This run uses the ASAP7 PDK with modified .lib files. The gates' delay, capacitance and power values were changed, so the results differ from those of the original ASAP7. The other PDK files (.lef, .gds, wire RC) are unchanged.

==> src/rtl/sound_effect_player.sv <==
`default_nettype none
// ============================================================================
// Module   : sound_effect_player
// Purpose  : Audio back end of the snake game. Turns one-cycle sound event
//            pulses (eat food, game over, game start) into short fixed note
//            sequences played as a 1-bit square wave for the buzzer/PWM pin.
//            Overlapping events are arbitrated by priority
//            (GAME_OVER > GAME_START > EAT_FOOD).
// Ports    : clk                  - system clock (single clock domain)
//            reset_global_n       - asynchronous active-low reset
//            sound_event_code_in  - event code: 00 none, 01 EAT_FOOD,
//                                   10 GAME_OVER, 11 GAME_START
//            sound_trigger_in     - code is valid in every cycle this is high
//            sound_enable_in      - mute control; 0 forces audio_out low
//            audio_out            - square-wave output (phase AND enable)
//            busy_out             - high while a sequence is playing
//            playing_code_out     - code of the active sequence, 00 when idle
// Revision : 1.0 - initial release
// ============================================================================
module sound_effect_player #(
    parameter int M          = 2,
    parameter int NOTE_TICKS = 5_000_000,
    parameter int HALF_LOW   = 113_636,
    parameter int HALF_MID   = 75_843,
    parameter int HALF_HIGH  = 56_818
) (
    input  logic         clk,
    input  logic         reset_global_n,
    input  logic [M-1:0] sound_event_code_in,
    input  logic         sound_trigger_in,
    input  logic         sound_enable_in,
    output logic         audio_out,
    output logic         busy_out,
    output logic [M-1:0] playing_code_out
);

    // ------------------------------------------------------------------
    // Sizing
    // ------------------------------------------------------------------
    localparam int c_NW = (NOTE_TICKS > 1) ? $clog2(NOTE_TICKS) : 1;

    localparam int c_HALF_LM  = (HALF_LOW > HALF_MID) ? HALF_LOW : HALF_MID;
    localparam int c_HALF_MAX = (c_HALF_LM > HALF_HIGH) ? c_HALF_LM : HALF_HIGH;
    localparam int c_TW       = (c_HALF_MAX > 1) ? $clog2(c_HALF_MAX) : 1;

    localparam logic [c_NW-1:0] c_NOTE_LAST = c_NW'(NOTE_TICKS - 1);
    localparam logic [c_NW-1:0] c_NOTE_ONE  = c_NW'(1);

    // Terminal tone-counter values (half-period minus one)
    localparam logic [c_TW-1:0] c_LOW_M1  = c_TW'(HALF_LOW - 1);
    localparam logic [c_TW-1:0] c_MID_M1  = c_TW'(HALF_MID - 1);
    localparam logic [c_TW-1:0] c_HIGH_M1 = c_TW'(HALF_HIGH - 1);
    localparam logic [c_TW-1:0] c_TONE_ONE = c_TW'(1);

    // Event codes
    localparam logic [M-1:0] c_CODE_NONE  = M'(0);
    localparam logic [M-1:0] c_CODE_EAT   = M'(1);
    localparam logic [M-1:0] c_CODE_OVER  = M'(2);
    localparam logic [M-1:0] c_CODE_START = M'(3);

    // FSM encoding
    localparam logic [0:0] S_IDLE = 1'b0;
    localparam logic [0:0] S_PLAY = 1'b1;

    // ------------------------------------------------------------------
    // State
    // ------------------------------------------------------------------
    logic [0:0]      r_state;
    logic [1:0]      r_note_idx;
    logic [c_NW-1:0] r_note_cnt;
    logic [c_TW-1:0] r_tone_cnt;
    logic            r_phase;
    logic            r_busy;
    logic [M-1:0]    r_active;

    logic [c_TW-1:0] w_half_m1;
    logic            w_last_note;
    logic            w_accept;

    // Priority rank; unknown codes rank 0 so they can never be accepted.
    function automatic logic [1:0] prio(input logic [M-1:0] code);
        logic [1:0] rank;
        rank = 2'd0;
        if (code == c_CODE_EAT)   rank = 2'd1;
        if (code == c_CODE_START) rank = 2'd2;
        if (code == c_CODE_OVER)  rank = 2'd3;
        return rank;
    endfunction

    // The active code is 00 in IDLE (rank 0), so one comparison covers both
    // the idle case and the equal-or-higher-priority preemption case.
    assign w_accept = sound_trigger_in
                   && (sound_event_code_in != c_CODE_NONE)
                   && (prio(sound_event_code_in) != 2'd0)
                   && (prio(sound_event_code_in) >= prio(r_active));

    // Half-period of the note currently sounding
    always_comb begin
        w_half_m1 = c_HIGH_M1;
        case (r_active)
            c_CODE_START: begin
                case (r_note_idx)
                    2'd0:    w_half_m1 = c_LOW_M1;
                    2'd1:    w_half_m1 = c_MID_M1;
                    default: w_half_m1 = c_HIGH_M1;
                endcase
            end
            c_CODE_OVER: begin
                case (r_note_idx)
                    2'd0:    w_half_m1 = c_HIGH_M1;
                    2'd1:    w_half_m1 = c_MID_M1;
                    default: w_half_m1 = c_LOW_M1;
                endcase
            end
            default: w_half_m1 = c_HIGH_M1;
        endcase
    end

    // EAT_FOOD is a single note; the other sequences have three.
    assign w_last_note = (r_active == c_CODE_EAT) ? 1'b1 : (r_note_idx == 2'd2);

    // ------------------------------------------------------------------
    // Sequencer
    // ------------------------------------------------------------------
    always_ff @(posedge clk or negedge reset_global_n) begin
        if (!reset_global_n) begin
            r_state    <= S_IDLE;
            r_note_idx <= 2'd0;
            r_note_cnt <= '0;
            r_tone_cnt <= '0;
            r_phase    <= 1'b0;
            r_busy     <= 1'b0;
            r_active   <= c_CODE_NONE;
        end else if (w_accept) begin
            // A new sequence wins over any note boundary in the same cycle.
            r_state    <= S_PLAY;
            r_busy     <= 1'b1;
            r_active   <= sound_event_code_in;
            r_note_idx <= 2'd0;
            r_note_cnt <= '0;
            r_tone_cnt <= '0;
            r_phase    <= 1'b0;
        end else begin
            case (r_state)
                S_PLAY: begin
                    if (r_note_cnt == c_NOTE_LAST) begin
                        // Note boundary: the next note restarts at phase 0,
                        // truncating any unfinished half-period.
                        r_note_cnt <= '0;
                        r_tone_cnt <= '0;
                        r_phase    <= 1'b0;
                        if (w_last_note) begin
                            r_state    <= S_IDLE;
                            r_busy     <= 1'b0;
                            r_active   <= c_CODE_NONE;
                            r_note_idx <= 2'd0;
                        end else begin
                            r_note_idx <= r_note_idx + 2'd1;
                        end
                    end else begin
                        r_note_cnt <= r_note_cnt + c_NOTE_ONE;
                        if (r_tone_cnt == w_half_m1) begin
                            r_tone_cnt <= '0;
                            r_phase    <= ~r_phase;
                        end else begin
                            r_tone_cnt <= r_tone_cnt + c_TONE_ONE;
                        end
                    end
                end
                default: begin
                    r_state    <= S_IDLE;
                    r_busy     <= 1'b0;
                    r_active   <= c_CODE_NONE;
                    r_note_idx <= 2'd0;
                    r_note_cnt <= '0;
                    r_tone_cnt <= '0;
                    r_phase    <= 1'b0;
                end
            endcase
        end
    end

    // ------------------------------------------------------------------
    // Outputs: only audio_out has a gate, so mute acts within the cycle.
    // ------------------------------------------------------------------
    assign audio_out        = r_phase & sound_enable_in;
    assign busy_out         = r_busy;
    assign playing_code_out = r_active;

endmodule
`default_nettype wire

==> config.mk <==
export PLATFORM = asap7
export DESIGN_NAME = sound_effect_player
export DESIGN_NICKNAME = d
export VERILOG_FILES = /design/src/rtl/sound_effect_player.sv
export SDC_FILE = /design/constraint.sdc
export NUM_CORES = 1
export LEC_CHECK = 0
export BUFFER_PORTS_ARGS = -buffer_cell BUFx4_ASAP7_75t_R
export CORE_MARGIN = 0.5
export CORE_UTILIZATION = 60
export CORNER = WC
export DETAILED_ROUTE_END_ITERATION = 7
export GPL_ROUTABILITY_DRIVEN = 0
export PLACE_DENSITY = 0.76
export SYNTH_ARGS = -nofsm -noshare
export SYNTH_HDL_FRONTEND = slang
export SYNTH_SLANG_ARGS = --single-unit
export TNS_END_PERCENT = 30
export WC_NLDM_LIB_FILES = /design/modified/asap7sc7p5t_AO_RVT_SS_nldm_211120.lib /design/modified/asap7sc7p5t_INVBUF_RVT_SS_nldm_220122.lib /design/modified/asap7sc7p5t_OA_RVT_SS_nldm_211120.lib /design/modified/asap7sc7p5t_SIMPLE_RVT_SS_nldm_211120.lib /design/modified/asap7sc7p5t_SEQ_RVT_SS_nldm_220123.lib
==> constraint.sdc <==
# times in ps, capacitances in fF
create_clock -name clk -period 690 [get_ports clk]
set_clock_uncertainty 10 [all_clocks]
set_input_delay 138 -clock clk [delete_from_list [all_inputs] [get_ports clk]]
set_output_delay 138 -clock clk [all_outputs]
set_load 3 [all_outputs]
==> asap7_excerpts/config.mk <==
# From asap7/config.mk (excerpt)
# A value set with ?= is a default, which the design's own settings replace.
export DONT_USE_CELLS          = *x1p*_ASAP7* *xp*_ASAP7*
export DONT_USE_CELLS          += SDF* ICG*
export MIN_ROUTING_LAYER       ?= M2
export MIN_CLK_ROUTING_LAYER   ?= M4
export MAX_ROUTING_LAYER       ?= M7
==> asap7_excerpts/tech.lef <==
# From asap7/lef/asap7_tech_1x_201209.lef (excerpt)
LAYER M1
  TYPE ROUTING ;
  DIRECTION VERTICAL ;
  PITCH 0.036 ;
  WIDTH 0.018 ;
END M1
LAYER M2
  TYPE ROUTING ;
  DIRECTION HORIZONTAL ;
  WIDTH 0.018 ;
  PITCH 0.045 0.036 ;
END M2
LAYER M3
  TYPE ROUTING ;
  DIRECTION VERTICAL ;
  PITCH 0.036 ;
  WIDTH 0.018 ;
END M3
LAYER M4
  TYPE ROUTING ;
  DIRECTION HORIZONTAL ;
  PITCH 0.048 ;
  WIDTH 0.024 ;
END M4
LAYER M5
  TYPE ROUTING ;
  DIRECTION VERTICAL ;
  PITCH 0.048 ;
  WIDTH 0.024 ;
END M5
LAYER M6
  TYPE ROUTING ;
  DIRECTION HORIZONTAL ;
  PITCH 0.064 ;
  WIDTH 0.032 ;
END M6
LAYER M7
  TYPE ROUTING ;
  DIRECTION VERTICAL ;
  PITCH 0.064 ;
  WIDTH 0.032 ;
  TYPE ROUTING ;
  DIRECTION VERTICAL ;
END M7
# From asap7/lef/asap7sc7p5t_28_R_1x_220121a.lef (excerpt)
SITE asap7sc7p5t
  CLASS CORE ;
  SIZE 0.054 BY 0.270 ;
END asap7sc7p5t
==> asap7_excerpts/setRC.tcl <==
# From asap7/setRC.tcl (excerpt)
# kohm/um and fF/um, for estimates until the routed wires are extracted.
set_layer_rc -layer M2 -resistance 4.62311E-02 -capacitance 1.84542E-01
set_layer_rc -layer M3 -resistance 3.63251E-02 -capacitance 1.53955E-01
set_layer_rc -layer M4 -resistance 2.03083E-02 -capacitance 1.89434E-01
set_layer_rc -layer M5 -resistance 1.93005E-02 -capacitance 1.71593E-01
set_layer_rc -layer M6 -resistance 1.18619E-02 -capacitance 1.76146E-01
set_layer_rc -layer M7 -resistance 1.25311E-02 -capacitance 1.47030E-01
set_wire_rc -signal -resistance 3.23151E-02 -capacitance 1.73323E-01
set_wire_rc -clock -resistance 5.13971E-02 -capacitance 1.44549E-01
==> asap7_excerpts/modified/cells.lib <==
/* modified .lib: these are not the original PDK's values */
/* Excerpt of the modified library that the flow read. It holds, for a selection of cell families,
   the type with the most total area after synthesis of run 1. It also covers part of the worst
   setup path after layout of run 1. Some of that path's arcs have their delay table, with only the
   index points near the path's slews and loads. Further tables are examples, with their first few
   index points only. Units and nominal conditions, the same in each file, are given once. Other
   cells, attributes and tables are omitted. */
/* /design/modified/asap7sc7p5t_AO_RVT_SS_nldm_211120.lib (modified) */
library (asap7sc7p5t_AO_RVT_SS_nldm_211120) {
  delay_model : table_lookup;
  capacitive_load_unit (1,ff);
  leakage_power_unit : "1pW";
  time_unit : "1ps";
  voltage_unit : "1V";
  input_threshold_pct_fall : 50;
  input_threshold_pct_rise : 50;
  nom_voltage : 0.63;
  output_threshold_pct_fall : 50;
  output_threshold_pct_rise : 50;
  slew_lower_threshold_pct_fall : 10;
  slew_lower_threshold_pct_rise : 10;
  slew_upper_threshold_pct_fall : 90;
  slew_upper_threshold_pct_rise : 90;
  lu_table_template (delay_template_7x7_x1) {
    variable_1 : input_net_transition;
    variable_2 : total_output_net_capacitance;
  }
  cell (AO21x1_ASAP7_75t_R) {
    area : 0.08748;
    leakage_power () {
      value : 638.228;
    }
    pin (Y) {
      direction : output;
      function : "(A1 * A2) + (B)";
      timing () {
        related_pin : "A1";
        timing_sense : positive_unate;
        timing_type : combinational;
        cell_rise (delay_template_7x7_x1) {
          index_1 ("5, 10");
          index_2 ("0.72, 1.44, 2.88");
          values ( \
            "21.0961, 25.5853, 33.856", \
            "22.1757, 26.6675, 34.937" \
          );
        }
      }
    }
    pin (A1) {
      direction : input;
      capacitance : 0.391025;
    }
    pin (A2) {
      direction : input;
      capacitance : 0.401472;
    }
    pin (B) {
      direction : input;
      capacitance : 0.402147;
    }
  }
}
/* /design/modified/asap7sc7p5t_INVBUF_RVT_SS_nldm_220122.lib (modified) */
library (asap7sc7p5t_INVBUF_RVT_SS_nldm_211120) {
  lu_table_template (delay_template_7x7_x1) {
    variable_1 : input_net_transition;
    variable_2 : total_output_net_capacitance;
  }
  cell (BUFx2_ASAP7_75t_R) {
    area : 0.0729;
    leakage_power () {
      value : 1112.68;
    }
    pin (Y) {
      direction : output;
      function : "A";
    }
    pin (A) {
      direction : input;
      capacitance : 0.48624;
    }
  }
  cell (BUFx3_ASAP7_75t_R) {
    area : 0.08748;
    pin (Y) {
      direction : output;
      function : "A";
      timing () {
        related_pin : "A";
        timing_sense : positive_unate;
        timing_type : combinational;
        cell_rise (delay_template_7x7_x1) {
          index_1 ("80, 160, 320");
          index_2 ("5.76, 11.52, 23.04");
          values ( \
            "60.2996, 74.4368, 101.916", \
            "75.9459, 90.0224, 117.65", \
            "97.3804, 111.746, 139.065" \
          );
        }
      }
    }
    pin (A) {
      direction : input;
      capacitance : 0.564199;
    }
  }
  cell (INVx1_ASAP7_75t_R) {
    area : 0.04374;
    leakage_power () {
      value : 459.653;
    }
    pin (Y) {
      direction : output;
      function : "!A";
      timing () {
        related_pin : "A";
        timing_sense : negative_unate;
        timing_type : combinational;
        cell_rise (delay_template_7x7_x1) {
          index_1 ("5, 10, 20");
          index_2 ("0.72, 1.44");
          values ( \
            "8.74371, 12.8685", \
            "10.3008, 14.4541", \
            "13.3848, 17.6253" \
          );
        }
      }
    }
    pin (A) {
      direction : input;
      capacitance : 0.561403;
    }
  }
}
/* /design/modified/asap7sc7p5t_OA_RVT_SS_nldm_211120.lib (modified) */
library (asap7sc7p5t_OA_RVT_SS_nldm_211120) {
  lu_table_template (delay_template_7x7_x1) {
    variable_1 : input_net_transition;
    variable_2 : total_output_net_capacitance;
  }
  cell (OAI21x1_ASAP7_75t_R) {
    area : 0.11664;
    leakage_power () {
      value : 1088.25;
    }
    pin (Y) {
      direction : output;
      function : "(!A1 * !A2) + (!B)";
      timing () {
        related_pin : "A1";
        timing_sense : negative_unate;
        timing_type : combinational;
        cell_rise (delay_template_7x7_x1) {
          index_1 ("5, 10, 20");
          index_2 ("0.72, 1.44, 2.88");
          values ( \
            "14.2054, 18.601, 27.2573", \
            "15.5315, 19.9063, 28.6248", \
            "18.3755, 22.7613, 31.4957" \
          );
        }
      }
    }
    pin (A1) {
      direction : input;
      capacitance : 1.03852;
    }
    pin (A2) {
      direction : input;
      capacitance : 0.883111;
    }
    pin (B) {
      direction : input;
      capacitance : 1.17924;
    }
  }
}
/* /design/modified/asap7sc7p5t_SIMPLE_RVT_SS_nldm_211120.lib (modified) */
library (asap7sc7p5t_SIMPLE_RVT_SS_nldm_211120) {
  lu_table_template (delay_template_7x7_x1) {
    variable_1 : input_net_transition;
    variable_2 : total_output_net_capacitance;
  }
  power_lut_template (power_template_7x7_x1) {
    variable_1 : input_transition_time;
    variable_2 : total_output_net_capacitance;
  }
  cell (AND3x1_ASAP7_75t_R) {
    area : 0.08748;
    leakage_power () {
      value : 738.822;
    }
    pin (Y) {
      direction : output;
      function : "(A * B * C)";
      timing () {
        related_pin : "A";
        timing_sense : positive_unate;
        timing_type : combinational;
        cell_fall (delay_template_7x7_x1) {
          index_1 ("10, 20, 40");
          index_2 ("2.88, 5.76");
          values ( \
            "23.3172, 33.1631", \
            "25.797, 35.6426", \
            "30.0496, 39.8833" \
          );
        }
      }
      internal_power () {
        related_pin : "C";
        rise_power (power_template_7x7_x1) {
          index_1 ("5, 10");
          index_2 ("0.72, 1.44");
          values ( \
            "0.080771, 0.0837725", \
            "0.0788434, 0.0817782" \
          );
        }
      }
    }
    pin (A) {
      direction : input;
      capacitance : 0.592561;
    }
    pin (B) {
      direction : input;
      capacitance : 0.552024;
    }
    pin (C) {
      direction : input;
      capacitance : 0.55117;
    }
  }
  cell (NAND2x1_ASAP7_75t_R) {
    area : 0.08748;
    leakage_power () {
      value : 499.751;
    }
    pin (Y) {
      direction : output;
      function : "(!A) + (!B)";
      timing () {
        related_pin : "A";
        timing_sense : negative_unate;
        timing_type : combinational;
        cell_rise (delay_template_7x7_x1) {
          index_1 ("5, 10");
          index_2 ("0.72, 1.44");
          values ( \
            "10.2654, 13.5204", \
            "11.393, 14.676" \
          );
        }
      }
      internal_power () {
        related_pin : "B";
        rise_power (power_template_7x7_x1) {
          index_1 ("5, 10, 20");
          index_2 ("0.72, 1.44, 2.88");
          values ( \
            "0.153286, 0.15808, 0.161568", \
            "0.14699, 0.152994, 0.157152", \
            "0.142102, 0.14534, 0.151402" \
          );
        }
      }
    }
    pin (A) {
      direction : input;
      capacitance : 0.832409;
    }
    pin (B) {
      direction : input;
      capacitance : 0.832;
    }
  }
  cell (NOR2x1_ASAP7_75t_R) {
    area : 0.08748;
    leakage_power () {
      value : 581.588;
    }
    pin (Y) {
      direction : output;
      function : "(!A * !B)";
      timing () {
        related_pin : "B";
        timing_sense : negative_unate;
        timing_type : combinational;
        cell_rise (delay_template_7x7_x1) {
          index_1 ("10, 20, 40");
          index_2 ("11.52, 23.04");
          values ( \
            "58.7229, 110.529", \
            "60.6975, 112.619", \
            "65.2682, 117.1" \
          );
        }
      }
    }
    pin (A) {
      direction : input;
      capacitance : 1.02482;
    }
    pin (B) {
      direction : input;
      capacitance : 1.04166;
    }
  }
  cell (OR3x1_ASAP7_75t_R) {
    area : 0.08748;
    leakage_power () {
      value : 1009.46;
    }
    pin (Y) {
      direction : output;
      function : "(A) + (B) + (C)";
    }
    pin (A) {
      direction : input;
      capacitance : 0.598605;
    }
    pin (B) {
      direction : input;
      capacitance : 0.556884;
    }
    pin (C) {
      direction : input;
      capacitance : 0.557452;
    }
  }
  cell (OR5x1_ASAP7_75t_R) {
    area : 0.11664;
    pin (Y) {
      direction : output;
      function : "(A) + (B) + (C) + (D) + (E)";
      timing () {
        related_pin : "E";
        timing_sense : positive_unate;
        timing_type : combinational;
        cell_rise (delay_template_7x7_x1) {
          index_1 ("80, 160");
          index_2 ("1.44, 2.88, 5.76");
          values ( \
            "46.4294, 54.391, 69.6876", \
            "59.9911, 68.0632, 83.3441" \
          );
        }
      }
    }
    pin (A) {
      direction : input;
      capacitance : 0.526533;
    }
    pin (B) {
      direction : input;
      capacitance : 0.473866;
    }
    pin (C) {
      direction : input;
      capacitance : 0.472181;
    }
    pin (D) {
      direction : input;
      capacitance : 0.473577;
    }
    pin (E) {
      direction : input;
      capacitance : 0.51412;
    }
  }
  cell (TIEHIx1_ASAP7_75t_R) {
    area : 0.04374;
    leakage_power () {
      value : 0.451408;
    }
    pin (H) {
      direction : output;
      function : "1";
    }
  }
  cell (XOR2x2_ASAP7_75t_R) {
    area : 0.16038;
    leakage_power () {
      value : 1514.1;
    }
    pin (Y) {
      direction : output;
      function : "(A * !B) + (!A * B)";
      timing () {
        related_pin : "A";
        timing_sense : positive_unate;
        timing_type : combinational;
        when : "!B";
        cell_rise (delay_template_7x7_x1) {
          index_1 ("5, 10, 20");
          index_2 ("1.44, 2.88");
          values ( \
            "20.4099, 24.1823", \
            "21.3098, 25.0742", \
            "22.8601, 26.6244" \
          );
        }
      }
    }
    pin (A) {
      direction : input;
      capacitance : 0.754057;
    }
    pin (B) {
      direction : input;
      capacitance : 0.802029;
    }
  }
}
/* /design/modified/asap7sc7p5t_SEQ_RVT_SS_nldm_220123.lib (modified) */
library (asap7sc7p5t_SEQ_RVT_SS_nldm_220123) {
  lu_table_template (delay_template_7x7) {
    variable_1 : input_net_transition;
    variable_2 : total_output_net_capacitance;
  }
  power_lut_template (passive_power_template_7x1) {
    variable_1 : input_transition_time;
  }
  cell (DFFASRHQNx1_ASAP7_75t_R) {
    area : 0.37908;
    leakage_power () {
      value : 2362.59;
    }
    pin (QN) {
      direction : output;
      function : "IQN";
      timing () {
        related_pin : "CLK";
        timing_sense : non_unate;
        timing_type : rising_edge;
        cell_rise (delay_template_7x7) {
          index_1 ("40, 80");
          index_2 ("2.88, 5.76");
          values ( \
            "112.81, 135.801", \
            "124.039, 147.03" \
          );
        }
      }
    }
    pin (CLK) {
      direction : input;
      capacitance : 0.468701;
      internal_power () {
        when : "(!D * !RESETN * !SETN * !QN)";
        rise_power (passive_power_template_7x1) {
          index_1 ("5, 10, 20");
          values ( \
            "0.280194, 0.278119, 0.274832" \
          );
        }
      }
    }
    pin (D) {
      direction : input;
      capacitance : 0.570036;
    }
    pin (RESETN) {
      direction : input;
      capacitance : 0.760347;
    }
    pin (SETN) {
      direction : input;
      capacitance : 1.10852;
    }
    ff (IQN,IQNN) {
      clear : "!SETN";
      clocked_on : "CLK";
      next_state : "!D";
      preset : "!RESETN";
    }
  }
}
# results with the modified .lib
Yosys cells after proc, flatten, opt, wreduce, memory -nomap -nowiden
Cells that the tools add are included.
{"block": "word_totals", "ff_bits": 47, "in_bits": 6, "output_inout_bits": 4, "elab_cells": 70}
{"block": "classes", "addsub": 3, "order_cmp": 1, "n_eq_ne": 13, "mux": 37, "bitwise_logic": 2, "n_reduce_logical": 7}
{"operator": "$pmux 17 s2", "n": 3}
{"operator": "$mux 23", "n": 3}
{"operator": "$mux 17", "n": 4}
{"operator": "$mux 2", "n": 12}
{"operator": "$add 23x1->23 const B", "n": 1}
{"operator": "$eq 23x23->1 const B", "n": 1}
{"operator": "$add 17x1->17 const B", "n": 1}
{"operator": "$eq 17x17->1", "n": 1}
{"operator": "$mux 1", "n": 15}
{"operator": "$eq 2x2->1 const B", "n": 5}
{"operator": "$eq 2x1->1 const B", "n": 3}
{"operator": "$ne 3x1->1 const B", "n": 2}
{"operator": "$ne 4x1->1 const B", "n": 1}
{"operator": "$reduce_bool 2->1", "n": 2}
{"operator": "$logic_and 1x1->1", "n": 3}
{"operator": "$add 2x1->2 const B", "n": 1}
{"operator": "$ge 2x2->1", "n": 1}
{"operator": "$logic_not 2->1", "n": 1}
{"operator": "$reduce_and 2->1", "n": 1}
{"operator": "$and 1x1->1", "n": 1}
{"operator": "$not 1->1", "n": 1}

Depth between registers and ports, before layout
Gate-level depths: netlist of run 1.
{"block": "logic_depth", "ltp_word": 9, "mapped_depth": 8, "depth_no_buf": 6}

Worst setup path before layout of run 1
No wires, ideal clock.
{"block": "synth_path", "path_kind": "reg-to-reg", "from": "register r_tone_cnt[0]", "to": "register r_tone_cnt[16]", "setup_ps": 34.6, "arrival_time_ps": 437.4, "required_ps": 645.4, "setup_slack_ps": 208.1, "path_stages_with_launch": 8, "path_buffers": 1, "period_less_slack_ps": 481.9, "path_cell_list": "DFFASRHQNx1 > BUFx6f > OR5x2 > OR5x2 > OR4x1 > OR3x1 > XNOR2x1 > AND3x2"}
{"block": "synth_via", "elab_chain_cells": 5, "elab_cells_between_ends": 6, "classes_between": "add/sub: 1; eq/ne: 1; mux: 4"}
{"element": "start: declaration", "line": "71", "source": "logic [c_TW-1:0] r_tone_cnt;"}
{"element": "start signal: assignment", "line": "166", "source": "r_tone_cnt <= r_tone_cnt + c_TONE_ONE;"}
{"element": "$add 17x1->17 or $eq 17x17->1 (tied branches)", "line": "166, 162"}
{"element": "$mux 17 *", "line": "162", "source": "if (r_tone_cnt == w_half_m1) begin"}
{"element": "$mux 17 *", "line": "146", "source": "if (r_note_cnt == c_NOTE_LAST) begin"}
{"element": "$mux 17 *", "line": "144", "source": "case (r_state)"}
{"element": "$mux 17 *", "line": "134", "source": "end else if (w_accept) begin"}
Every way passes the cells marked *; elsewhere a longest branch is shown, timed or not.
A chain may end at the register's enable or synchronous reset.

Worst setup path in the final report of run 1
{"block": "layout_path", "from": "register r_note_cnt[0]", "to": "register r_note_cnt[17]"}
{"block": "layout_via", "elab_chain_cells": 4, "elab_cells_between_ends": 5, "classes_between": "add/sub: 1; eq/ne: 1; mux: 3"}
{"element": "start: declaration", "line": "70", "source": "logic [c_NW-1:0] r_note_cnt;"}
{"element": "start signal: assignment", "line": "161", "source": "r_note_cnt <= r_note_cnt + c_NOTE_ONE;"}
{"element": "$add 23x1->23 or $eq 23x23->1 (tied branches)", "line": "161, 146"}
{"element": "$mux 23 *", "line": "146"}
{"element": "$mux 23 *", "line": "144"}
{"element": "$mux 23 *", "line": "134"}
Marked as above.

Use of the excerpt's cells after synthesis of run 1
{"lib_cell": "DFFASRHQNx1", "n": 47, "total_area_um2": 17.817}
{"lib_cell": "AND3x1", "n": 26, "total_area_um2": 2.274}
{"lib_cell": "NAND2x1", "n": 24, "total_area_um2": 2.100}
{"lib_cell": "OAI21x1", "n": 12, "total_area_um2": 1.400}
{"lib_cell": "OR3x1", "n": 16, "total_area_um2": 1.400}
{"lib_cell": "XOR2x2", "n": 8, "total_area_um2": 1.283}
{"lib_cell": "INVx1", "n": 14, "total_area_um2": 0.612}
{"lib_cell": "AO21x1", "n": 6, "total_area_um2": 0.525}
{"lib_cell": "NOR2x1", "n": 6, "total_area_um2": 0.525}
{"lib_cell": "BUFx2", "n": 6, "total_area_um2": 0.437}
{"lib_cell": "OR5x1", "n": 3, "total_area_um2": 0.350}
{"lib_cell": "TIEHIx1", "n": 1, "total_area_um2": 0.044}
{"lib_cell": "types not in the excerpt (22)", "n": 69, "total_area_um2": 7.829}
{"lib_cell": "total", "n": 238, "total_area_um2": 36.596}

Cell delays on the worst setup path of the routed design of run 1
With extracted wires. A load is pins plus wire; the timer also models wire resistance, so a delay can differ from the table's value at that load.
{"block": "layout_path_start", "path_kind": "reg-to-reg", "launch_clock_arrival_ps": 92.4}
{"lib_cell": "DFFASRHQNx1", "arc": "CLK -> QN", "edges": "rise -> rise", "wire_delay_in_ps": 0.0, "input_transition_ps": 73.1, "load_cap_fF": 4.28, "cell_delay_ps": 133.0}
{"lib_cell": "OR5x1", "arc": "E -> Y", "edges": "rise -> rise", "wire_delay_in_ps": 0.6, "input_transition_ps": 86.3, "load_cap_fF": 5.02, "cell_delay_ps": 66.3}
{"lib_cell": "NOR2x1", "arc": "B -> Y", "edges": "rise -> fall", "wire_delay_in_ps": 1.1, "input_transition_ps": 65.9, "load_cap_fF": 0.73, "cell_delay_ps": 18.0}
{"lib_cell": "AND3x1", "arc": "A -> Y", "edges": "fall -> fall", "wire_delay_in_ps": 0.1, "input_transition_ps": 23.3, "load_cap_fF": 3.04, "cell_delay_ps": 26.8}
{"lib_cell": "NOR2x1", "arc": "B -> Y", "edges": "fall -> rise", "wire_delay_in_ps": 0.5, "input_transition_ps": 25.7, "load_cap_fF": 21.29, "cell_delay_ps": 102.9}
{"lib_cell": "BUFx3", "arc": "A -> Y", "edges": "rise -> rise", "wire_delay_in_ps": 6.1, "input_transition_ps": 230.1, "load_cap_fF": 10.45, "cell_delay_ps": 96.4}
{"lib_cell": "AND3x1", "arc": "A -> Y", "edges": "rise -> rise", "wire_delay_in_ps": 1.5, "input_transition_ps": 68.2, "load_cap_fF": 0.79, "cell_delay_ps": 34.4}
{"block": "layout_path_end", "arrival_time_ps": 580.2, "required_ps": 744.7, "setup_slack_ps": 164.5}

# results with the modified .lib
==> impl_metrics.csv, run 1 <==
group,metric,value,unit
outcome,run_status,"finished, final reports clean",
clock_tree,clock_tree.htree_level_count,2,
power_and_ir_drop,static-leakage-power,215.0,nW
clock_tree,tritoncts_clock_tree,"built",
layout,fill_cells,305,
worst_setup_path,worst_ep_required_time,745,ps
routing,route.m3.wl,267,um
floorplanning,floorplan.rows,28,
routing,route.detailed.vias_per_inst,6.877,
worst_setup_path,setup_crit_start_kind,"flip-flop",
clock_tree,cts_root_buffer,"BUFx2",
placed_design,post_detailed_placement_half_perimeter_wirelength,375.9,um
timing,period_minus_slack,525.5,ps
clock_tree,cts_made_buffers,5,
clock_tree,clkLatencyLatePin,93,ps
worst_setup_path,critPathKind,"flip-flop to flip-flop",
layout,num-nets-final,298,
synthesis,syn_avg_cell_area,0.1538,um2
synthesis,synth_top_area_cell,"DFFASRHQNx1",
min_path,timing.hold.worst.class,"input port to asynchronous set/reset pin",
global_routing,grt.total_usage,8.679,%
synthesis,yosys_most_used_dff,"DFFASRHQNx1",
routing,routed-via-count,2400,
timing,final-setup-viol-count,0,
timing,setup-tns-final,0,ps
synthesis,mappedNetlistArea,36.60,um2
timing,layout_worst_path_cycle_share,76.16,%
routing,drtPass1Iterations,4,
clock_tree,postCtsSetupBuffers,0,
synthesis,ys_async_sr_fraction,100.0,%
power_and_ir_drop,peakVddDrop,731.4,uV
placed_design,port_buffers,9,
clock_tree,ctsResizeCount,0,
global_routing,grt_start_max_net_pins,48,
global_routing,grt_first_pass_wirelength,873,um
power_and_ir_drop,cellPowerDensity,3254,mW/mm2
synthesis,seq_area_frac_synth,48.69,%
floorplanning,ios,10,
routing,routed_wl_per_cell,1.501,um
clock_tree,clk_transition_reported_paths,73,ps
synthesis,post-synth-top-count-cell,"DFFASRHQNx1",
timing,final_max_slew_viol_count,0,
synthesis,gate_count_post_synth,238,
worst_setup_path,crit_path_cell_trace,"OR5x1 > NOR2x1 > AND3x1 > NOR2x1 > BUFx3 > AND3x1",
synthesis,synth.cells.most_frequent,"DFFASRHQNx1, AND3x1, NAND2x1",
timing,maxClockFrequency,1903,MHz
worst_setup_path,critPathSlowestCell,"DFFASRHQNx1",
timing,worst_slew_margin_rel,28.07,%
routing,drt_drc_violations_left,0,
worst_setup_path,crit_fanout,29,
flow_run,max_cap_viols,0,
worst_setup_path,worstPathArrival,580,ps
clock_tree,clock_sink_count,47,
clock_tree,holdBufCountCts,0,
layout,post_route_cells_drive_above_1_share,21.16,%
layout,post-route-util,70.20,%
routing,first_iter_violations,33,
global_routing,first_global_vias,2108,
clock_tree,cts_max_path_buffers,2,
timing,grt_setup_unrepaired,"false",
timing,report.final.hold_viol_count,0,
floorplanning,die_width,8.809,um
routing,wl_m4,44,um
routing,wirelength_m2,202,um
placed_design,dpl_cell_area,40.40,um2
floorplanning,die_area,77.60,um2
synthesis,synthDominantCellAreaShare,48.69,%
synthesis,synth.top_cells.by_area,"DFFASRHQNx1, AND3x1, NAND2x1",
floorplanning,start_util,62.69,%
layout,antenna-diode-count,0,
synthesis,synth-seq-cells,47,
worst_setup_path,timing.critical_path.slowest_cell_delay,133,ps
floorplanning,placeableCoreArea,58.38,um2
synthesis,synth_cell_type_count,34,
layout,area.growth.synth_to_final,11.99,%
timing,worst_pin_slew,230.2,ps
worst_setup_path,endpoint_kind,"flip-flop",
layout,stdcell_area,40.98,um2
routing,drtAntennaViolNets,0,
global_routing,grt_ovf,0,
floorplanning,dieHeight,8.809,um
synthesis,synth-warning-count,1,
routing,drt-total-wl,524,um
[report_power, final]
group,switching (mW),leakage (nW),internal [mW],total [mW]
clock,0.0197,4.58,0.00594,0.0256
sequential,0.00906,54.0,0.0645,0.0736
combinational,0.0171,156,0.0168,0.0341
[metrics by stage]
stage,std cells,total power [mW],hold slack (ps),setup WS [ps]
after floorplan,284,0.1049,70.32,208.1
after global placement,341,0.1090,74.49,137.7
after detailed placement,341,0.1095,74.23,131.5
after CTS,349,0.1336,62.99,172.2
after global routing,349,0.1381,57.88,152.9
final,349,0.1334,63.21,164.5
[area by class of cell]
type	count	area, um2	area share, %
Clock inverter	1	0.07290	0.1779
Timing Repair Buffer	10	1.006	2.455
Tie cell	47	2.056	5.016
Tap cell	56	1.633	3.984
Sequential cell	47	17.82	43.47
Clock buffer	7	0.5103	1.245
Inverter	14	0.6124	1.494
Multi-Input combinational cell	167	17.28	42.16
[flip-flops by register name (all words and copies together) (netlist names)]
register          cells
busy_out              1
playing_code_out      2
r_note_cnt           23
r_note_idx            2
r_phase               1
r_state               1
r_tone_cnt           17
[critical path, delay by kind of cell, from the launching register on]
kind | cells | cell delay [ps]
flip-flops | 1 | 133
AND/OR/NAND/NOR | 5 | 248
buffers and inverters | 1 | 96
[layout by cell type, fill, tap and decap left out]
master,count
OA21x2,2
INVx1,14
AOI221x1,1
OR2x2,9
AND2x2,9
AND3x2,1
AND3x1,26
OR5x1,3
OR5x2,2
DFFASRHQNx1,47
AND5x1,1
OAI21x1,12
NOR3x1,1
AO32x1,2
BUFx2,7
AND4x1,11
XOR2x2,8
NOR2x1,6
OA31x2,1
OR4x2,1
TIEHIx1,47
OR3x1,16
AO21x1,6
BUFx3,1
AOI21x1,2
AO22x1,1
XNOR2x1,1
OR4x1,9
INVx3,1
AO221x1,1
OR2x4,2
NAND2x1,24
AND4x2,4
XNOR2x2,5
BUFx4,9
[cells by family (layout without fill, tap and decap cells)]
group	Yosys count	in the layout	synth area share, %
compound gates	28	28	9.004
xor+xnor	14	14	6.175
buf+inv	23	32	3.984
flops	47	47	48.69
other cells	1	47	0.1195
simple gates	125	125	32.03
[final timing paths]
| kind | slack (ps) | to | start | depth (start not counted) |
|---|---|---|---|---|
| worst max-delay path | 165 | r_note_cnt[17] | r_note_cnt[0] | 6 |
| worst min-delay path | 63 | playing_code_out[0] | reset_global_n | 1 |
| worst max register to register | 165 | r_note_cnt[17] | r_note_cnt[0] | 6 |
| worst min register to register | 73 | busy_out | busy_out | 1 |
| max in group asynchronous | 549 | r_note_idx[1] | reset_global_n | 1 |
| min in group clk | 66 | r_state | sound_trigger_in | 3 |
[layer usage]
metal	part of all wire, %	vias to the layer above	global-route usage, %
M1	-	899	-
M2	39	1353	20.98
M3	51	134	17.26
M4	8.4	14	1.762
M5	1.9	0	2.618
M6	0	0	0
M7	0	-	0
No activity file was read; power rests on OpenSTA's default activity.
==> inputs of run 2 (changes only) <==
--- a/config.mk
+++ b/config.mk
@@ -7,11 +7,11 @@
 export LEC_CHECK = 0
 export BUFFER_PORTS_ARGS = -buffer_cell BUFx4_ASAP7_75t_R
 export CORE_MARGIN = 0.5
-export CORE_UTILIZATION = 60
+export CORE_UTILIZATION = 55
 export CORNER = WC
 export DETAILED_ROUTE_END_ITERATION = 7
 export GPL_ROUTABILITY_DRIVEN = 0
-export PLACE_DENSITY = 0.76
+export PLACE_DENSITY = 0.73
 export SYNTH_ARGS = -nofsm -noshare
 export SYNTH_HDL_FRONTEND = slang
 export SYNTH_SLANG_ARGS = --single-unit
==> constraint.sdc (replaced) <==
# times in ps, capacitances in fF
create_clock -name clk -period 471 [get_ports clk]
set_clock_uncertainty 10 [all_clocks]
set_input_delay 94.2 -clock clk [delete_from_list [all_inputs] [get_ports clk]]
set_output_delay 94.2 -clock clk [all_outputs]
set_load 3 [all_outputs]
# results with the modified .lib
==> run 2 against run 1 <==
Effect of this change: design area rose by 3.4%; via count rose by 0.21%; sequential cell count did not move; clock-buffer cell count did not move; fmax rose by 16%; wire length rose by 9.0%; core utilization fell by 5.6 points; non-clock buffer count rose by 14; sequential power rose by 41%; clock power rose by 48%; critical path type unchanged; largest cell class unchanged.
==> impl_metrics.csv, run 2 (same netlist as run 1, synthesis figures left out) <==
group,metric,value,unit
flow_run,max_cap_viols,0,
clock_tree,ctsResizeCount,0,
clock_tree,clk_transition_reported_paths,74,ps
clock_tree,cts_made_buffers,5,
worst_setup_path,critPathKind,"flip-flop to flip-flop",
layout,top_regs,"r_note_cnt: 23 flops, r_tone_cnt: 17 flops",
worst_setup_path,timing.rr.end,"r_tone_cnt[16]",
timing,grt_setup_unrepaired,"false",
routing,routed_wl_per_cell,1.556,um
routing,drtPass1Iterations,2,
clock_tree,clock_tree.htree_level_count,2,
min_path,timing.hold.worst.class,"input port to flip-flop",
routing,drt-total-wl,571,um
timing,setup-tns-final,0,ps
layout,post_route_cells_drive_above_1_share,24.76,%
worst_setup_path,worstSetupStartpoint,"r_tone_cnt[0]",
floorplanning,ios,10,
power_and_ir_drop,total_power,200.0,uW
floorplanning,die_area,83.85,um2
routing,drt_drc_violations_left,0,
power_and_ir_drop,peakVddDrop,1511,uV
timing,worst_pin_slew,192.5,ps
floorplanning,placeableCoreArea,65.61,um2
clock_tree,holdBufCountCts,0,
clock_tree,tritoncts_clock_tree,"built",
layout,most_frequent_cells_in_the_layout,"DFFASRHQNx1, TIEHIx1, AND3x1",
global_routing,grt_ovf,0,
clock_tree,postCtsSetupBuffers,0,
routing,routed-via-count,2405,
routing,route.detailed.vias_per_inst,6.553,
layout,antenna-diode-count,0,
floorplanning,start_util,55.78,%
floorplanning,floorplan.rows,30,
layout,stdcell_area,42.38,um2
layout,largest_register_ffs,23,
worst_setup_path,timing.critical_path.to,"r_tone_cnt[16]",
timing,hold_ws,18.27,ps
placed_design,post_detailed_placement_half_perimeter_wirelength,419.4,um
timing,final-setup-viol-count,0,
power_and_ir_drop,cellPowerDensity,4718,mW/mm2
timing,report.final.hold_viol_count,0,
clock_tree,cts_root_buffer,"BUFx2",
global_routing,first_global_vias,2253,
timing,period_minus_slack,454.2,ps
floorplanning,dieHeight,9.157,um
timing,maxClockFrequency,2202,MHz
floorplanning,die_width,9.157,um
clock_tree,cts_max_path_buffers,2,
placed_design,port_buffers,9,
worst_setup_path,regToRegSetupSlack,17,ps
timing,layout_worst_path_cycle_share,96.44,%
clock_tree,clock_sink_count,47,
worst_setup_path,r2r-start,"r_tone_cnt[0]",
power_and_ir_drop,static-leakage-power,231.7,nW
layout,area.growth.synth_to_final,15.82,%
global_routing,grt_first_pass_wirelength,967,um
global_routing,grt_start_max_net_pins,48,
routing,first_iter_violations,31,
layout,regMostFlops,"r_note_cnt",
global_routing,grt.total_usage,8.694,%
layout,num-nets-final,312,
clock_tree,clkLatencyLatePin,95,ps
worst_setup_path,worstPathArrival,511,ps
worst_setup_path,worst_ep_required_time,528,ps
routing,drtAntennaViolNets,0,
timing,worst_slew_margin_rel,39.85,%
outcome,run_status,"finished, final reports clean",
worst_setup_path,crit_fanout,5,
worst_setup_path,reg2reg_depth,6,
worst_setup_path,setup_crit_start_kind,"flip-flop",
worst_setup_path,endpoint_kind,"flip-flop",
placed_design,dpl_cell_area,41.80,um2
timing,final_max_slew_viol_count,0,
==> run 2: how the worst min path moves through the flow <==
stage | startpoint | endpoint | slack [ps] | cells past startpoint
finish | sound_trigger_in | r_state | 18 | 3
global route | sound_trigger_in | r_state | 14 | 3
CTS | sound_trigger_in | r_state | 16 | 3
detailed placement | busy_out | busy_out | 74 | 1
global placement | busy_out | busy_out | 73 | 1
floorplan | reset_global_n | busy_out | 55 | 0
==> run 2: power by group <==
group	total (mW)	internal, mW	leakage, nW	switching [mW]
sequential	0.104	0.0945	54.0	0.00947
clock	0.0380	0.00871	4.58	0.0293
combinational	0.0579	0.0281	173	0.0297
total	0.200	0.131	232	0.0685
==> run 2: worst max-delay path, stage by stage (launching register included) <==
cell	delay, ps
DFFASRHQNx1	126
OR5x2	79
OR5x2	65
OR4x1	60
OR3x1	47
XNOR2x1	12
AND3x2	28
==> run 2: through the flow <==
stage               worst slack, ps  std cells  utilization [%]
floorplan                     8.374        284                -
global placement              38.45        359            63.71
detailed placement            31.43        359            63.71
CTS                           17.98        367            64.60
global route                  7.841        367            64.60
finish                        16.77        367            64.60
==> run 2: cell type report <==
cell class              count  area [um2]
flip-flops and latches     47       17.82
clock buffers               7      0.5103
multi-input cells         167       17.28
inverters                  14      0.6124
well taps                  60       1.750
repair buffers             24       2.289
fillers                   372       23.23
clock inverters             1     0.07290
tie cells                  47       2.056
==> run 2: per-layer routing <==
| layer | share of wire [%] | wire, um | track usage, % |
|---|---|---|---|
| M2 | 37 | 209 | 19.31 |
| M3 | 55 | 312 | 18.62 |
| M4 | 6.5 | 37 | 1.871 |
| M5 | 2.1 | 12 | 2.452 |
| M6 | 0 | 0 | 0 |
| M7 | 0 | 0 | 0 |
==> inputs of run 3 (changes only) <==
--- a/config.mk
+++ b/config.mk
@@ -7,11 +7,12 @@
 export LEC_CHECK = 0
 export BUFFER_PORTS_ARGS = -buffer_cell BUFx4_ASAP7_75t_R
 export CORE_MARGIN = 0.5
-export CORE_UTILIZATION = 55
+export CORE_UTILIZATION = 57
 export CORNER = WC
+export CTS_BUF_LIST = BUFx4_ASAP7_75t_R
 export DETAILED_ROUTE_END_ITERATION = 7
 export GPL_ROUTABILITY_DRIVEN = 0
-export PLACE_DENSITY = 0.73
+export PLACE_DENSITY = 0.75
 export SYNTH_ARGS = -nofsm -noshare
 export SYNTH_HDL_FRONTEND = slang
 export SYNTH_SLANG_ARGS = --single-unit
# results with the modified .lib
==> run 3 against run 2 <==
Effect of this change: final cell count down 1.6%; non-clock buffer count down 4; fmax up 0.32%; worst hold slack better by 7.2 ps; largest cell class unchanged.
==> impl_metrics.csv, run 3 (same netlist as run 1, synthesis figures left out) <==
group,metric,value,unit
timing,period_minus_slack,452.8,ps
global_routing,grt_start_max_net_pins,48,
timing,worst_pin_slew,196.2,ps
clock_tree,clkLatencyLatePin,93,ps
clock_tree,holdBufCountCts,0,
clock_tree,ctsResizeCount,0,
layout,post_route_cells_drive_above_1_share,23.76,%
timing,final_max_slew_viol_count,0,
routing,drtPass1Iterations,3,
power_and_ir_drop,power_switching_share,33.59,%
worst_setup_path,worst_ep_required_time,527,ps
clock_tree,clk_transition_reported_paths,44,ps
global_routing,grt_first_pass_wirelength,961,um
power_and_ir_drop,peakVddDrop,1395,uV
floorplanning,floorplan.rows,29,
power_and_ir_drop,total_power,206.5,uW
layout,top_regs,"r_note_cnt: 23 flops, r_tone_cnt: 17 flops",
worst_setup_path,regToRegSetupSlack,18,ps
routing,route.detailed.vias_per_inst,6.684,
routing,wirelength_m2,225,um
layout,num-nets-final,308,
worst_setup_path,r2r-start,"r_tone_cnt[3]",
timing,maxClockFrequency,2209,MHz
layout,antenna-diode-count,0,
routing,route.m3.wl,296,um
floorplanning,die_area,81.22,um2
power_and_ir_drop,clock_power_share,21.6,%
routing,drt_drc_violations_left,0,
floorplanning,die_width,9.012,um
worst_setup_path,timing.critical_path.to,"r_tone_cnt[16]",
clock_tree,cts_made_buffers,5,
routing,wl_m4,37,um
routing,drtAntennaViolNets,0,
worst_setup_path,critPathSlowestCell,"DFFASRHQNx1",
worst_setup_path,setup_crit_start_kind,"flip-flop",
routing,drt-total-wl,568,um
outcome,run_status,"finished, final reports clean",
timing,grt_setup_unrepaired,"false",
worst_setup_path,path_delay_family,"simple AND/OR/NAND/NOR gates",
worst_setup_path,count_of_buffering_cells_on_the_critical_path_with_inverters_included,0,
worst_setup_path,reg2reg_depth,6,
worst_setup_path,number_of_cells_on_the_critical_path,6,
worst_setup_path,crit_fanout,5,
min_path,timing.hold.worst.class,"input port to asynchronous set/reset pin",
worst_setup_path,worstSetupStartpoint,"r_tone_cnt[3]",
worst_setup_path,worst_path_most_repeated_cell,"OR5x2",
clock_tree,clock_sink_count,47,
worst_setup_path,crit_path_cell_trace,"OR5x2 > OR5x2 > OR4x1 > OR3x1 > XNOR2x1 > AND3x2",
layout,total_area_of_sequential_cells,17.82,um2
floorplanning,ios,10,
placed_design,port_buffers,9,
power_and_ir_drop,internal_power,136.9,uW
layout,regMostFlops,"r_note_cnt",
layout,area.growth.synth_to_final,15.10,%
flow_run,max_cap_viols,0,
power_and_ir_drop,sequential_share_of_power,50.6,%
layout,fill_cells,328,
floorplanning,dieHeight,9.012,um
worst_setup_path,critPathKind,"flip-flop to flip-flop",
worst_setup_path,timing.rr.end,"r_tone_cnt[16]",
layout,area_occupied_by_multi_input_gates,17.28,um2
global_routing,first_global_vias,2186,
timing,final-setup-viol-count,0,
timing,report.final.hold_viol_count,0,
timing,layout_worst_path_cycle_share,96.14,%
routing,first_iter_violations,52,
timing,setup-tns-final,0,ps
layout,most_frequent_cells_in_the_layout,"DFFASRHQNx1, TIEHIx1, AND3x1",
worst_setup_path,worstPathArrival,509,ps
floorplanning,start_util,58.88,%
worst_setup_path,timing.critical_path.slowest_cell_delay,119,ps
power_and_ir_drop,p_comb_share,27.8,%
floorplanning,placeableCoreArea,62.15,um2
power_and_ir_drop,total_switching_power,69.35,uW
clock_tree,clock_tree.htree_level_count,2,
placed_design,post_detailed_placement_half_perimeter_wirelength,406.3,um
global_routing,grt_ovf,0,
clock_tree,cts_max_path_buffers,2,
clock_tree,tritoncts_clock_tree,"built",
worst_setup_path,endpoint_kind,"flip-flop",
routing,routed-via-count,2413,
clock_tree,postCtsSetupBuffers,0,
power_and_ir_drop,static-leakage-power,229.0,nW
power_and_ir_drop,cellPowerDensity,4902,mW/mm2
timing,worst_slew_margin_rel,38.70,%
clock_tree,cts_root_buffer,"BUFx4",
layout,largest_register_ffs,23,
global_routing,grt.total_usage,9.470,%
routing,routed_wl_per_cell,1.573,um
-- run 3: cell count changes in the layout (fill, tap and decap cells not counted), sizes merged --
cell	change
BUF	-4
-- run 3: worst min-delay path by stage --
stage                           startpoint                   to  slack, ps  cells after the start
after global routing      sound_trigger_in              r_state         25                      3
after detailed placement          busy_out             busy_out         76                      1
final                       reset_global_n  playing_code_out[0]         25                      1
after CTS                 sound_trigger_in              r_state         26                      3
after global placement            busy_out             busy_out         75                      1
after floorplan             reset_global_n             busy_out         55                      0
-- run 3: final cells by class --
cell class	instances	area share, %
clock buffer	7	1.696
clock inverter	1	0.1731
inverter	14	1.454
multi-input combinational	167	41.02
sequential	47	42.30
tap	58	4.015
tie	47	4.881
timing repair buffer	20	4.465
-- run 3: power groups by stage --
| stage | Sequential [mW] | Combinational [mW] | Clock (mW) |
|---|---|---|---|
| after floorplan | 0.108 | 0.0456 | 0 |
| after global placement | 0.107 | 0.0561 | 0 |
| after detailed placement | 0.107 | 0.0571 | 0 |
| after CTS | 0.105 | 0.0572 | 0.0451 |
| after global routing | 0.105 | 0.0602 | 0.0474 |
| final | 0.105 | 0.0574 | 0.0445 |
-- run 3: routing by layer --
metal	vias up	global-route usage, %	share of wire, %
M7	-	0	0
M6	0	0	0
M5	0	2.395	1.6
M4	14	2.403	6.5
M3	105	19.04	52
M2	1376	22.73	40
M1	918	-	-
-- run 3: stage by stage --
stage | util (%) | setup slack (ps) | cell area (um2) | hold WS (ps) | std cells
2_1_floorplan | - | 8.374 | 38.61 | 55.10 | 284
3_3_place_gp | 66.50 | 32.90 | 41.33 | 74.72 | 353
3_5_place_dp | 66.50 | 27.35 | 41.33 | 76.27 | 353
4_1_cts | 67.77 | 20.63 | 42.12 | 25.53 | 361
5_1_grt | 67.77 | 9.872 | 42.12 | 24.57 | 361
6_report | 67.77 | 18.20 | 42.12 | 25.43 | 361
